$ cat src/rtl/spi_result_tx_if.sv
`default_nettype none
// ============================================================================
// Module   : spi_result_tx_if
// Purpose  : Bundles the result-transmitter load handshake and the SPI-side
//            frame signals between the cipher core/host and spi_result_tx.
// Revision : 1.0 - initial release
// ============================================================================
interface spi_result_tx_if #(
  parameter int DATASIZE = 128
) ();
  logic                load;
  logic [DATASIZE-1:0] data_in;
  logic                ready;
  logic                cs;
  logic                miso;
  logic                busy;
  logic                done;
  logic                err;

  // Transmitter side
  modport slave (
    input  load, data_in, cs,
    output ready, miso, busy, done, err
  );

  // Core/host side
  modport master (
    output load, data_in, cs,
    input  ready, miso, busy, done, err
  );
endinterface
`default_nettype wire

$ cat src/rtl/spi_result_tx.sv
`default_nettype none
// ============================================================================
// Module   : spi_result_tx
// Purpose  : Double-buffered SPI-style serial transmitter for 128-bit AES
//            results. A holding register accepts the next word while the
//            shift path sends the current one MSB-first on miso, one bit per
//            clk, for each low period of cs.
// Options  : SPI_TX_CRC8_EN - append CRC-8 (poly 0x07, init 0x00) after the
//            data bits, MSB-first.
// Revision : 1.0 - initial release
// ============================================================================
module spi_result_tx #(
  parameter int DATASIZE = 128
) (
  input  logic           clk,
  input  logic           rst,
  spi_result_tx_if.slave bus
);

`ifdef SPI_TX_CRC8_EN
  localparam int FRAME_LEN = DATASIZE + 8;
`else
  localparam int FRAME_LEN = DATASIZE;
`endif
  localparam int               CNT_W    = $clog2(DATASIZE + 8) + 1;
  localparam logic [CNT_W-1:0] LAST_CNT = CNT_W'(FRAME_LEN - 1);

  localparam logic [1:0] IDLE         = 2'd0;
  localparam logic [1:0] SHIFT        = 2'd1;
  localparam logic [1:0] WAIT_RELEASE = 2'd2;

  logic [1:0]          state;
  logic [DATASIZE-1:0] hold;
  logic                hold_valid;
  // The MSB leaves straight into miso_q at frame start, so only the
  // remaining DATASIZE-1 bits need to be kept for shifting.
  logic [DATASIZE-2:0] shreg;
  logic [CNT_W-1:0]    cnt;
  logic                miso_q;
  logic                done_q;
  logic                err_q;
  logic                start;
  logic                last;
  logic                next_bit;

  assign start = (state == IDLE) && !bus.cs && hold_valid;
  assign last  = (cnt == LAST_CNT);

`ifdef SPI_TX_CRC8_EN
  localparam logic [CNT_W-1:0] DATA_LAST = CNT_W'(DATASIZE - 1);

  logic [7:0] crc;
  logic [7:0] crc_next;
  logic       in_data;

  // miso_q holds the data bit currently on the wire; fold it into the CRC.
  assign in_data  = (cnt <= DATA_LAST);
  assign crc_next = {crc[6:0], 1'b0} ^ ((crc[7] ^ miso_q) ? 8'h07 : 8'h00);

  // Pick the bit for the next cycle: data, then the finished CRC MSB-first.
  always_comb begin
    next_bit = shreg[DATASIZE-2];
    if (cnt == DATA_LAST) begin
      next_bit = crc_next[7];
    end else if (cnt > DATA_LAST) begin
      next_bit = crc[6];
    end
  end

  // Accumulate CRC over data bits, then shift it out behind them.
  always_ff @(posedge clk) begin
    if (!rst) begin
      crc <= 8'h00;
    end else if (start) begin
      crc <= 8'h00;
    end else if ((state == SHIFT) && !bus.cs && !last) begin
      crc <= in_data ? crc_next : {crc[6:0], 1'b0};
    end
  end
`else
  assign next_bit = shreg[DATASIZE-2];
`endif

  // Holding register: accept a load whenever empty; emptied by frame start.
  always_ff @(posedge clk) begin
    if (!rst) begin
      hold       <= '0;
      hold_valid <= 1'b0;
    end else if (start) begin
      hold_valid <= 1'b0;
    end else if (bus.load && !hold_valid) begin
      hold       <= bus.data_in;
      hold_valid <= 1'b1;
    end
  end

  // Frame state machine, shift path and registered status pulses.
  always_ff @(posedge clk) begin
    if (!rst) begin
      state  <= IDLE;
      shreg  <= '0;
      cnt    <= '0;
      miso_q <= 1'b0;
      done_q <= 1'b0;
      err_q  <= 1'b0;
    end else begin
      done_q <= 1'b0;
      err_q  <= 1'b0;
      case (state)
        IDLE: begin
          miso_q <= 1'b0;
          if (!bus.cs) begin
            if (hold_valid) begin
              shreg  <= hold[DATASIZE-2:0];
              miso_q <= hold[DATASIZE-1];
              cnt    <= '0;
              state  <= SHIFT;
            end else begin
              // Host selected us with nothing to send: underrun.
              err_q <= 1'b1;
              state <= WAIT_RELEASE;
            end
          end
        end
        SHIFT: begin
          if (bus.cs) begin
            // Aborted frame: the word is dropped, not returned to hold.
            err_q  <= 1'b1;
            miso_q <= 1'b0;
            shreg  <= '0;
            state  <= IDLE;
          end else if (last) begin
            done_q <= 1'b1;
            miso_q <= 1'b0;
            state  <= WAIT_RELEASE;
          end else begin
            shreg  <= {shreg[DATASIZE-3:0], 1'b0};
            miso_q <= next_bit;
            cnt    <= cnt + 1'b1;
          end
        end
        WAIT_RELEASE: begin
          // One frame per cs assertion: wait for the host to deselect.
          miso_q <= 1'b0;
          if (bus.cs) begin
            state <= IDLE;
          end
        end
        default: begin
          miso_q <= 1'b0;
          state  <= IDLE;
        end
      endcase
    end
  end

  assign bus.ready = !hold_valid;
  assign bus.miso  = miso_q;
  assign bus.busy  = (state == SHIFT);
  assign bus.done  = done_q;
  assign bus.err   = err_q;

endmodule
`default_nettype wire

$ cat src/flat_wrapper.sv
// flat-port wrapper written by rule: the top's interface ports become plain ports
module spi_result_tx_flat 
#(
  parameter int DATASIZE = 128
)
  (clk, rst, bus_load, bus_data_in, bus_cs, bus_ready, bus_miso, bus_busy, bus_done, bus_err);
  spi_result_tx_if #(.DATASIZE(DATASIZE)) bus_i ();
  input  logic clk;
  input  logic rst;
  input wire logic [$bits(bus_i.load)-1:0] bus_load;
  input wire logic [$bits(bus_i.data_in)-1:0] bus_data_in;
  input wire logic [$bits(bus_i.cs)-1:0] bus_cs;
  output wire logic [$bits(bus_i.ready)-1:0] bus_ready;
  output wire logic [$bits(bus_i.miso)-1:0] bus_miso;
  output wire logic [$bits(bus_i.busy)-1:0] bus_busy;
  output wire logic [$bits(bus_i.done)-1:0] bus_done;
  output wire logic [$bits(bus_i.err)-1:0] bus_err;
  assign bus_i.load = bus_load;
  assign bus_i.data_in = bus_data_in;
  assign bus_i.cs = bus_cs;
  assign bus_ready = bus_i.ready;
  assign bus_miso = bus_i.miso;
  assign bus_busy = bus_i.busy;
  assign bus_done = bus_i.done;
  assign bus_err = bus_i.err;
  spi_result_tx #(.DATASIZE(DATASIZE)) u_core (.clk(clk), .rst(rst), .bus(bus_i));
endmodule
$ cat config.mk
export PLATFORM = ihp-sg13g2
export DESIGN_NAME = spi_result_tx_flat
export DESIGN_NICKNAME = d
export VERILOG_FILES = /design/src/rtl/spi_result_tx_if.sv /design/src/rtl/spi_result_tx.sv /design/src/flat_wrapper.sv
export SDC_FILE = /design/constraint.sdc
export NUM_CORES = 1
export LEC_CHECK = 0
export BUFFER_PORTS_ARGS = -buffer_cell sg13g2_buf_1
export CAP_MARGIN = 40
export CORE_ASPECT_RATIO = 0.5
export CORE_MARGIN = 20
export CORE_UTILIZATION = 45
export CTS_BUF_LIST = sg13g2_buf_8
export DETAILED_ROUTE_END_ITERATION = 8
export SLEW_MARGIN = 20
export SYNTH_ARGS = -nofsm -noshare
export SYNTH_HDL_FRONTEND = slang
export SYNTH_SLANG_ARGS = --single-unit
$ cat constraint.sdc
create_clock -name clk -period 1.37 [get_ports clk]
set_input_delay 0.137 -clock clk [delete_from_list [all_inputs] [get_ports clk]]
set_output_delay 0.137 -clock clk [all_outputs]
set_load 0.02 [all_outputs]
Word-level counts from Yosys, hierarchy flattened
Cells that the tools add are included.

word-level totals
  logic and storage cells = 61
  input bits = 132
  output and inout port bits = 5
  flip-flop bits (word level) = 270

operators by class
  equal/unequal tests = 10
  reduce and logical (&&, ||, !) cells = 13
  add/subtract/negate cells = 1
  muxes and demuxes = 26
  bitwise logic cells = 3

operators by type and width
  kind                                                                    number
  127-bit 2-to-1 mux                                                      4
  127-bit one-hot mux with 2 select lines                                 1
  9-bit 2-to-1 mux                                                        4
  9-bit one-hot mux with 2 select lines                                   1
  2-bit 2-to-1 mux                                                        5
  9-bit by 1-bit adder with 9-bit output (second input constant)          1
  9-bit by 7-bit equality test with 1-bit output (second input constant)  1
  1-bit 2-to-1 mux                                                        8
  2-bit != test (second input constant)                                   4
  2-bit one-hot mux with 3 select lines                                   1
  5-bit AND reduction                                                     1
  1-bit one-hot mux with 2 select lines                                   2
  4-bit AND reduction                                                     1
  1-bit logical AND                                                       3
  3-bit by 2-bit != test with 1-bit output (second input constant)        1
  3-bit != test (second input constant)                                   1
  1-bit NOT                                                               3
  3-bit AND reduction                                                     1
  3-bit OR reduction                                                      1
  2-bit by 1-bit equality test with 1-bit output (second input constant)  1
  2-bit equality test (second input constant)                             1
  1-bit logical NOT                                                       2
  2-bit logical NOT                                                       1
  2-bit by 1-bit != test with 1-bit output (second input constant)        1
  3 further kinds                                                         3

Longest topological paths before layout
Gate-level depths: netlist (run 1).

  word-level depth = 5
  depth in mapped cells = 9
  mapped depth without buffers = 6

Worst setup path after synthesis (run 1)
Ideal clock, no wire load.

  path kind = flip-flop to flip-flop
  start = register u_core.cnt[0]
  end = register u_core.shreg[44]
  library setup time = 122 ps
  clock period less this slack = 1105 ps
  buffers on the path = 4
  stages on the path, launching flop included = 10
  data required time = 1248 ps
  arrival time = 983 ps
  setup slack = 265 ps
  path through = dfrbpq_1 buf_8 nand3_1 nor2_2 a21o_2 buf_16 buf_16 buf_16 o21ai_1 a21oi_2

on the way
  cells in the longest elaborated chain, start to end = 3

ends and longest elaborated chain
  item                                            RTL line              source
  start, declared                                 spi_result_tx.sv:38   logic [CNT_W-1:0] cnt;
  start signal, assigned                          spi_result_tx.sv:139  cnt <= cnt + 1'b1;
  9-bit by 7-bit equality test with 1-bit output  spi_result_tx.sv:47   assign last = (cnt == LAST_CNT);
  3-bit != test (no source line)                  -
  4-bit AND reduction (no source line)            -
  end signal, assigned                            spi_result_tx.sv:114  shreg <= hold[DATASIZE-2:0];
  end signal, assigned                            spi_result_tx.sv:137  shreg <= {shreg[DATASIZE-3:0], 1'b0};
  end, declared                                   spi_result_tx.sv:37   logic [DATASIZE-2:0] shreg;

Every way passes these cells.
A chain may end at the register's enable or synchronous reset.

Worst setup path in the final report (run 1)
  start = register u_core.cnt[2]
  end = register u_core.shreg[30]

The elaborated chain is that of the path after synthesis.

==> out/metrics.csv, run 1 <==
metric,value,unit
Simple-Gate Fraction of Synth Area,0.136,
Setup Total Neg Slack,0,ns
Achievable Freq,0.785,GHz
antenna-violating nets left,0,
hpwl dp,33.7,mm
share of the synthesized area in the top cell type,0.523,
Final Skew,0.0149,ns
Avg Inst Size Synth,15.4,um^2
max-fanout violation count,0,
Worst Hold Class,primary input to flop,
final wirelength,45.6,mm
final-report setup violation count,0,
nets@finish,2458,
largest family of logic cells by synthesized area,compound AO/OA/AOI/OAI gates,
vias in the first global route,12300,
Worst path max stage delay,0.20,ns
CP required,1.54,ns
Metal2 WL,27.0,mm
Cell Pwr Density,562,nW/um^2
worst path arrival time,1.44,ns
Worst-Margin Slew,0.244,ns
max cap viols,0,
unrepaired setup endpoints after global routing,false,
WS Path Type,flop to flop,
number of port buffers,136,
Rel. slew slack,0.903,
worst-case clock buffer depth,3,
GRT Resource Usage Total,0.0764,
Tmin final,1.27,ns
Compound-Gate Fraction of Synth Area,0.239,
initial antenna violation count,0,
clock root buffer,buf_8,
outcome,"finished, final reports clean",
via/cell ratio,5.18,
nature of the critical path endpoint,flop,
Metal4 WL,960,um
mux contribution to synthesized area,0.000717,
Post-Synthesis Cells,1642,
top cell type by total area after synthesis,dfrbpq_1,
DR iter-0 viols,446,
"Hold Violations, Final",0,
"Seq/Total Area, Yosys",0.523,
Ys Warns,1,
largest cells by area after synthesis,"dfrbpq_1 52%, a21oi_1 14%, o21ai_1 9.4%",
Pins Over Slew Limit,0,
Syn Std Cell Area,25300,um^2
worst skew pair latency,0.30,ns
drt drc,0,
Critical Path Fanout Max,8,
tap cells,0,
die height,208,um
largest net degree at the start of global routing,9,
CP max stage cell,dfrbpq_2,
Placer Congestion,0.485,
Leakage,1570,nW
gr ovfl total,0,
CTS tree,done,
"flops & latches, synth",270,
wire per inst,19.6,um
xor/xnor share of the synthesized area,0.00172,
P&R area growth vs syn,25.9,%
htree depth,3,
crit path cell chain,nand3_1 -> nor2_2 -> a21o_2 -> buf_8 -> buf_8 -> buf_2 -> buf_2 -> o21ai_1 -> a21oi_1,
Cell variety after synth,30,
Startpoint Class,flop,
Vias,12100,
row cnt,43,
die footprint,77900,um^2
IO Count,137,
clk slew on worst S/H paths,0.03,ns
final core occ,0.585,
peak supply drop,8.49,mV
Core ar.,54500,um^2
Starting Density,0.465,
die span in x,375,um
total CTS buffers,43,
first-pass GRT wire length,73.9,mm
"Period Utilization, post-route",0.930,
share of post-route cells with drive strength above 1,0.0583,
drt pass-1 iters,5,
routed wl Metal3,17.7,mm
Clock Sinks,270,
diode count,0,
==> layout make-up <==
type                    instances  area, um^2
clock buffers                  49        1160
tie cells                     270        1960
repair buffers                518        5200
fillers                      3025       22600
multi-input cells            1091        9560
clock inverters                 1        7.26
flip-flops and latches        270       13200
inverters                     132         720
==> synth_stat cells <==
master    number
nor2b_1        2
o21ai_1      262
nand3b_1       2
or4_1          1
nor2_2         1
inv_1        132
nor2_1       141
a22oi_1        1
buf_4          5
dfrbpq_1     270
xor2_1         3
and3_1         1
a21oi_1      380
buf_16         8
or2_1          3
nand2b_1     129
nand2b_2       1
or3_1          2
buf_1        101
a21oi_2       14
tiehi          1
a21o_2         1
nand3_1        4
mux2_1         1
nand4_1        4
nand2_1      134
nor3_1         3
nor4_1         1
buf_2         12
buf_8         22
==> cell families after synthesis <==
kind of cell | count (synthesis)
flops | 270
other cells | 1
buf+inv | 280
mux | 1
xor+xnor | 3
simple gates | 429
compound gates | 658
==> through the flow <==
step / worst slack, ns / std cells / area, um^2 / power (mW) / hold slack [ns]
3_5_place_dp: -0.0187 / 2155 / 28600 / 13.1 / 0.279
4_1_cts: 0.0323 / 2323 / 31700 / 18.0 / 0.00222
3_3_place_gp: 0.0776 / 2154 / 28600 / 13.1 / 0.275
2_1_floorplan: 0.265 / 1911 / 27200 / 12.7 / 0.243
6_report: 0.0961 / 2331 / 31800 / 17.9 / 0.0302
5_1_grt: 0.00463 / 2331 / 31800 / 18.5 / 0.00412
==> timing repair <==
item                                   4_1_cts  5_1_grt
endpoints found under the hold margin      118        1
gates resized for setup                      1        8
hold buffers                               118        1
pin swaps                                    0        4
setup endpoints to repair                    4       62
setup buffers                                0        7
==> critical path: cells and delay by family, from the launching register on <==
| family | cells | cell delay, ns |
|---|---|---|
| AOI/OAI and AO/OA | 3 | 0.31 |
| buffers and inverters | 4 | 0.36 |
| DFF | 1 | 0.20 |
| and+or+nand+nor | 2 | 0.27 |
==> sequential cells by signal, indices dropped and copies added, names as in the netlist <==
name               cells
u_core.cnt             9
u_core.shreg         127
u_core.hold          128
u_core.hold_valid      1
u_core.bus.done        1
u_core.bus.err         1
u_core.bus.miso        1
u_core.state           2
==> power by group <==
group / internal (mW) / total [mW] / switching [mW]
Combinational: 0.803 / 1.76 / 0.957
Sequential: 11.3 / 11.5 / 0.175
Clock: 2.64 / 4.63 / 1.99
Total: 14.8 / 17.9 / 3.12
==> layout by cell type (no fill, tap or decap) <==
| cell | netlist | final |
|---|---|---|
| nand3_1 | 4 | 4 |
| and3_1 | 1 | 1 |
| dfrbpq_2 | 0 | 3 |
| nand3b_1 | 2 | 2 |
| inv_2 | 0 | 2 |
| dfrbpq_1 | 270 | 267 |
| buf_1 | 101 | 336 |
| xor2_1 | 3 | 3 |
| or3_1 | 2 | 2 |
| a21oi_1 | 380 | 380 |
| buf_4 | 5 | 8 |
| nor4_2 | 0 | 1 |
| nand2b_1 | 129 | 129 |
| or4_1 | 1 | 1 |
| nand2_1 | 134 | 133 |
| buf_8 | 22 | 63 |
| o21ai_1 | 262 | 262 |
| nand4_1 | 4 | 4 |
| nor3_1 | 3 | 3 |
| tiehi | 1 | 270 |
| inv_1 | 132 | 131 |
| a21o_2 | 1 | 1 |
| buf_2 | 12 | 41 |
| nor2_2 | 1 | 1 |
| nand2_2 | 0 | 1 |
| a22oi_1 | 1 | 1 |
| nor2b_1 | 2 | 2 |
| mux2_1 | 1 | 1 |
| dlygate4sd3_1 | 0 | 119 |
| nand2b_2 | 1 | 1 |
| nor2_1 | 141 | 141 |
| a21oi_2 | 14 | 14 |
| or2_1 | 3 | 3 |
==> layer usage <==
layer,track usage,share of wire
Metal5,0,0
Metal4,0.000614,0.021
Metal3,0.110,0.39
Metal2,0.207,0.59
==> worst paths after layout <==
check | from | endpoint | slack [ns] | depth (start not counted)
hold reg to reg | u_core.shreg[43] | u_core.shreg[43] | 0.29 | 2
setup reg to reg | u_core.cnt[2] | u_core.shreg[30] | 0.1 | 9
setup / recovery | u_core.cnt[2] | u_core.shreg[30] | 0.1 | 9
hold / removal | bus_data_in[98] | u_core.hold[98] | 0.03 | 3
(Power assumes the default switching activity.)
==> run 2: changes to the inputs <==
--- a/config.mk
+++ b/config.mk
@@ -5,6 +5,7 @@
 export SDC_FILE = /design/constraint.sdc
 export NUM_CORES = 1
 export LEC_CHECK = 0
+export ABC_AREA = 1
 export BUFFER_PORTS_ARGS = -buffer_cell sg13g2_buf_1
 export CAP_MARGIN = 40
 export CORE_ASPECT_RATIO = 0.5
@@ -12,6 +13,7 @@
 export CORE_UTILIZATION = 45
 export CTS_BUF_LIST = sg13g2_buf_8
 export DETAILED_ROUTE_END_ITERATION = 8
+export PLACE_DENSITY = 0.65
 export SLEW_MARGIN = 20
 export SYNTH_ARGS = -nofsm -noshare
 export SYNTH_HDL_FRONTEND = slang
==> run 2 against run 1 <==
  * First-iteration DRC count increased by 6.1%
  * Total power rose by 6.0%
  * Sequential power grew 5%
  * Non-clock buffer count shrank 12
  * Register-to-register slack got worse by 0.04 ns
==> out/metrics.csv, run 2 <==
metric,value,unit
drt drc,0,
htree depth,3,
Reg-to-Reg End,u_core.shreg[69],
hpwl dp,33.4,mm
clk slew on worst S/H paths,0.03,ns
Worst setup startpoint,u_core.state[0],
total CTS buffers,43,
vias in the first global route,11800,
DR iter-0 viols,473,
first-pass GRT wire length,72.2,mm
final-report setup violation count,0,
Post-synth top cells,"270 x dfrbpq_1, 240 x nor2_1, 147 x nand2_1, 142 x a21oi_1, 142 x inv_1",
initial antenna violation count,0,
cell internal pwr,15.4,mW
Tmin final,1.31,ns
sequential share of power,0.637,
Final Skew,0.00909,ns
wire per inst,20.7,um
"flops & latches, synth",270,
top cell type by total area after synthesis,dfrbpq_1,
sw power,3.53,mW
Vias,11500,
IO Count,137,
Leakage,1470,nW
GRT Resource Usage Total,0.0790,
routing usage on Metal2,0.206,
Largest Register,u_core.hold,
Rel. slew slack,0.912,
share of post-route cells with drive strength above 1,0.0852,
Worst path max stage delay,0.21,ns
WS Path Type,flop to flop,
nature of the critical path endpoint,flop,
antenna-violating nets left,0,
share of the synthesized area in the top cell type,0.558,
Combinational Power Share,0.119,
worst-case clock buffer depth,3,
die footprint,73700,um^2
Power Total,19.0,mW
Core ar.,51400,um^2
via/cell ratio,5.23,
Metal3 Usage GRT,0.118,
Register Area,13200,um^2
placed cell count,2030,
Avg Inst Size Synth,15.7,um^2
Post-Synthesis Cells,1513,
"Period Utilization, post-route",0.959,
top flop regs,"u_core.hold: 128 flops, u_core.shreg: 127 flops, u_core.cnt: 9 flops",
nets@finish,2333,
drt pass-1 iters,5,
worst path arrival time,1.49,ns
"Seq/Total Area, Yosys",0.558,
gr ovfl total,0,
Metal2 WL,26.4,mm
fillcell total,2756,
"most common cell after layout, fill and taps aside",buf_1,
die height,202,um
largest net degree at the start of global routing,9,
Buf/Inv on CP,5,
largest cells by area after synthesis,"dfrbpq_1 56%, nor2_1 7.4%, a22oi_1 5.8%",
area occupied by multi-input gates,8390,um^2
worst r2r src,u_core.state[0],
Cell Pwr Density,618,nW/um^2
max-fanout violation count,0,
max cap viols,0,
Startpoint Class,flop,
Worst Hold Class,primary input to flop,
worst hold path depth,3,
Pins Over Slew Limit,0,
worst skew pair latency,0.29,ns
R2R depth,10,
CTS tree,done,
Critical Path Fanout Max,8,
Placer Congestion,0.477,
"Hold Violations, Final",0,
outcome,"finished, final reports clean",
Switching Fraction,0.186,
most common cell in the netlist,dfrbpq_1,
die span in x,365,um
Achievable Freq,0.761,GHz
peak supply drop,12.9,mV
Clock Sinks,270,
P&R area growth vs syn,29.4,%
end of the critical path,u_core.shreg[69],
number of port buffers,136,
tap cells,0,
GR Util Metal4,0.000344,
Min Hold Slack,0.0230,ns
Starting Density,0.461,
final wirelength,45.6,mm
"commonest cells after routing, fill and taps aside","294 x buf_1, 270 x dfrbpq_1, 270 x tiehi",
Ys Warns,1,
Metal4 WL,926,um
unrepaired setup endpoints after global routing,true,
Worst path depth,10,
CP max stage cell,dfrbpq_1,
diode count,0,
Syn Std Cell Area,23700,um^2
routed wl Metal3,18.3,mm
Worst-Margin Slew,0.221,ns
row cnt,42,
Worst R2R Setup Slack,0.06,ns
Clk network pwr share,0.244,
CP required,1.55,ns
clock root buffer,buf_8,
crit path cell chain,inv_1 -> nor2_1 -> inv_2 -> buf_2 -> buf_1 -> buf_1 -> a22oi_1 -> nand3_1 -> nand2_1 -> nor2_1,
max reg flops,128,
busiest grt layer,Metal2,
Setup Total Neg Slack,0,ns
"CP delay by family, top",buffers and inverters,
Main synth FF type,dfrbpq_1,
Cell variety after synth,25,
Post-Layout Cell Count,2206,
[run 2: tightest hold or removal path: stages]
cell and delay [ns]:
buf_1 0.05, inv_1 0.03, a21oi_1 0.05
[run 2: worst min path at each step]
stage / start / to / slack (ns)
finish: bus_data_in[57] / u_core.hold[57] / 0.02
global route: bus_data_in[115] / u_core.hold[115] / -0.004
CTS: bus_data_in[95] / u_core.hold[95] / 0.001
detailed placement: u_core.cnt[4] / u_core.cnt[4] / 0.28
global placement: u_core.cnt[4] / u_core.cnt[4] / 0.28
floorplan: bus_cs / u_core.bus.err / 0.23
[run 2: kinds of logic after synthesis]
group                  Yosys count  synth area share
AOI/OAI and AO/OA              397             0.161
buffers and inverters          275            0.0881
DFF                            270             0.558
other                            1          0.000306
and+or+nand+nor                570             0.192
[run 2: power by group through the flow]
stage / clock network [mW] / logic [mW] / registers, mW
after floorplan: 0 / 1.51 / 12.1
after global placement: 0 / 1.97 / 12.2
after detailed placement: 0 / 2.00 / 12.2
after CTS: 4.72 / 2.20 / 12.1
after global routing: 5.00 / 2.55 / 12.1
final: 4.62 / 2.25 / 12.1
[run 2: metal layers]
metal / part of all wire / vias up
Metal1: - / 6364
Metal2: 0.58 / 4986
Metal3: 0.40 / 180
Metal4: 0.020 / 2
Metal5: 0.000088 / -
[run 2: final cells by class]
cell class	instances	share of cell area
Clock buffer	49	0.0377
Clock inverter	1	0.000237
Inverter	143	0.0254
Multi-Input combinational cell	967	0.273
Sequential cell	270	0.431
Tie cell	270	0.0639
Timing Repair Buffer	506	0.168
[run 2: per-stage QoR]
stage | instance area [um^2] | setup slack [ns] | utilization
after floorplan | 25600 | 0.0725 | -
final | 30700 | 0.0564 | 0.596
after global routing | 30700 | -0.0769 | 0.596
after CTS | 30400 | 0.00431 | 0.592
after global placement | 27500 | 0.0358 | 0.534
after detailed placement | 27500 | 0.0196 | 0.534
[run 2: what timing repair did]
| action | 4_1_cts | 5_1_grt |
|---|---|---|
| endpoints found under the setup margin | 0 | 133 |
| setup buffers | 0 | 13 |
| hold buffers | 110 | 3 |
| resized for setup | 0 | 30 |
| hold endpoints to repair | 110 | 3 |
==> run 3: changes to the inputs <==
--- a/config.mk
+++ b/config.mk
@@ -10,10 +10,10 @@
 export CAP_MARGIN = 40
 export CORE_ASPECT_RATIO = 0.5
 export CORE_MARGIN = 20
-export CORE_UTILIZATION = 45
+export CORE_UTILIZATION = 60
 export CTS_BUF_LIST = sg13g2_buf_8
 export DETAILED_ROUTE_END_ITERATION = 8
-export PLACE_DENSITY = 0.65
+export PLACE_DENSITY = 0.84
 export SLEW_MARGIN = 20
 export SYNTH_ARGS = -nofsm -noshare
 export SYNTH_HDL_FRONTEND = slang
==> constraint.sdc (replaced) <==
create_clock -name clk -period 1.37 [get_ports clk]
set_input_delay 0.137 -clock clk [delete_from_list [all_inputs] [get_ports clk]]
set_output_delay 0.137 -clock clk [all_outputs]
set_load 0.01 [all_outputs]
==> run 3 against run 2 <==
  * The flow now finishes with violations (setup timing)
  * Global-route usage grew 2.0 points
  * Sequential cell count stayed put
  * Final area decreased by 1.7%
  * Clock skew shrank 0.00095 ns
  * Sequential share of layout area up 0.74 points
  * Count of clock-buffer cells in the layout stayed put
  * Non-clock buffer count decreased by 82
  * Sequential power is essentially flat
  * Critical path type unchanged
  * Largest cell class unchanged
  * Largest power group unchanged
==> out/metrics.csv, run 3 (same netlist as run 2, synthesis figures left out) <==
metric,value,unit
IO Count,137,
CTS tree,done,
drt pass-1 iters,5,
Vias,11800,
Startpoint Class,flop,
outcome,"complete, but fails checks",
worst path arrival time,1.55,ns
Final Skew,0.00814,ns
first-pass GRT wire length,71.5,mm
worst skew pair latency,0.28,ns
wire per inst,22.0,um
post-route cell area,30200,um^2
Core ar.,38200,um^2
Worst Hold Class,primary input to flop,
fillcell total,1524,
row cnt,36,
gr ovfl total,0,
WS Path Type,flop to flop,
tap cells,0,
Pins Over Slew Limit,0,
P&R area growth vs syn,27.3,%
GRT Resource Usage Total,0.0986,
Worst setup startpoint,u_core.cnt[0],
total CTS buffers,43,
final wirelength,46.7,mm
"worst slack, placed",-0.0384,ns
die height,181,um
"Period Utilization, post-route",1.03,
final-report setup violation count,3,
placed cell count,2026,
Clock Sinks,270,
"commonest cells after routing, fill and taps aside","279 x buf_1, 270 x tiehi, 268 x dfrbpq_1",
R2R depth,12,
"Hold Violations, Final",0,
Worst-Margin Slew,0.191,ns
max reg flops,128,
clock root buffer,buf_8,
Largest Register,u_core.hold,
Placer Congestion,0.484,
die footprint,58000,um^2
Tmin final,1.41,ns
Starting Density,0.620,
initial antenna violation count,0,
diode count,0,
clk slew on worst S/H paths,0.03,ns
number of port buffers,136,
unrepaired setup endpoints after global routing,true,
nature of the critical path endpoint,flop,
antenna-violating nets left,0,
vias in the first global route,11500,
placed instance area,27500,um^2
max cap viols,0,
Rel. slew slack,0.924,
worst r2r src,u_core.cnt[0],
nets@finish,2251,
worst-case clock buffer depth,3,
final core occ,0.789,
Cell Pwr Density,637,nW/um^2
Post-Layout Cell Count,2124,
Achievable Freq,0.710,GHz
max-fanout violation count,0,
via/cell ratio,5.55,
die span in x,321,um
end of the critical path,u_core.shreg[86],
Worst R2R Setup Slack,-0.04,ns
Metal2 WL,27.0,mm
DR iter-0 viols,811,
peak supply drop,10.2,mV
Reg-to-Reg End,u_core.shreg[86],
Metal4 WL,2.09,mm
"most common cell after layout, fill and taps aside",buf_1,
largest net degree at the start of global routing,9,
Final Worst Setup Slack,-0.0389,ns
routed wl Metal3,17.6,mm
hpwl dp,33.2,mm
htree depth,3,
Leakage,713,nW
CP required,1.51,ns
share of post-route cells with drive strength above 1,0.130,
drt drc,0,
Critical Path Fanout Max,8,
top flop regs,"u_core.hold: 128 flops, u_core.shreg: 127 flops, u_core.cnt: 9 flops",
Min Hold Slack,0.0213,ns
failing checks,setup timing,
==> run 3: repair_timing <==
action	in CTS	in global routing
hold endpoints to repair	33	6
setup endpoints to repair	109	131
hold buffers	33	6
gates cloned	0	0
setup buffers	3	8
pin swaps	0	7
resized for setup	5	168
==> run 3: report_power, final <==
| part | internal (mW) | total [mW] | switching [mW] |
|---|---|---|---|
| registers | 11.8 | 12.1 | 0.366 |
| clock network | 2.64 | 4.61 | 1.97 |
| logic | 1.12 | 2.47 | 1.35 |
==> run 3: metrics by stage <==
stage          setup TNS [ns]  total power [mW]
2_1_floorplan               0              13.6
4_1_cts               -0.0165              18.8
3_3_place_gp                0              14.1
3_5_place_dp           -0.273              14.2
6_report              -0.0768              19.2
5_1_grt                 -4.84              19.8
==> run 3: worst max-delay path, stage by stage, from the launching register on <==
cell,delay (ns)
dfrbpq_1,0.19
nand3_1,0.12
nor3_2,0.13
nand2_2,0.07
nor2b_2,0.07
nand3_1,0.09
buf_2,0.11
buf_8,0.09
buf_2,0.10
buf_8,0.09
nand3_1,0.04
nand2_1,0.07
nor2_1,0.10
==> run 3: how the worst min path moves through the flow <==
stage | start | end | slack, ns | depth (start not counted)
4_1_cts | bus_data_in[42] | u_core.hold[42] | 0.0001 | 3
5_1_grt | bus_data_in[11] | u_core.hold[11] | 0.0005 | 3
3_5_place_dp | u_core.cnt[4] | u_core.cnt[4] | 0.29 | 2
2_1_floorplan | bus_cs | u_core.bus.err | 0.23 | 2
3_3_place_gp | u_core.cnt[4] | u_core.cnt[4] | 0.28 | 2
6_report | bus_data_in[13] | u_core.hold[13] | 0.02 | 3
==> run 3: final cells by class <==
| class | instances | area [um^2] | area share |
|---|---|---|---|
| Sequential cell | 270 | 13200 | 0.439 |
| Multi-Input combinational cell | 967 | 8670 | 0.287 |
| Timing Repair Buffer | 424 | 4360 | 0.144 |
| Tie cell | 270 | 1960 | 0.0650 |
| Clock buffer | 49 | 1160 | 0.0383 |
| Inverter | 143 | 780 | 0.0259 |
| Clock inverter | 1 | 7.26 | 0.000241 |
==> run 3: metal layers <==
layer / global-route usage / up-vias / part of all wire
Metal1: - / 6207 / -
Metal2: 0.267 / 5201 / 0.58
Metal3: 0.140 / 382 / 0.38
Metal4: 0.00110 / 4 / 0.045
Metal5: 0 / - / 0.00066
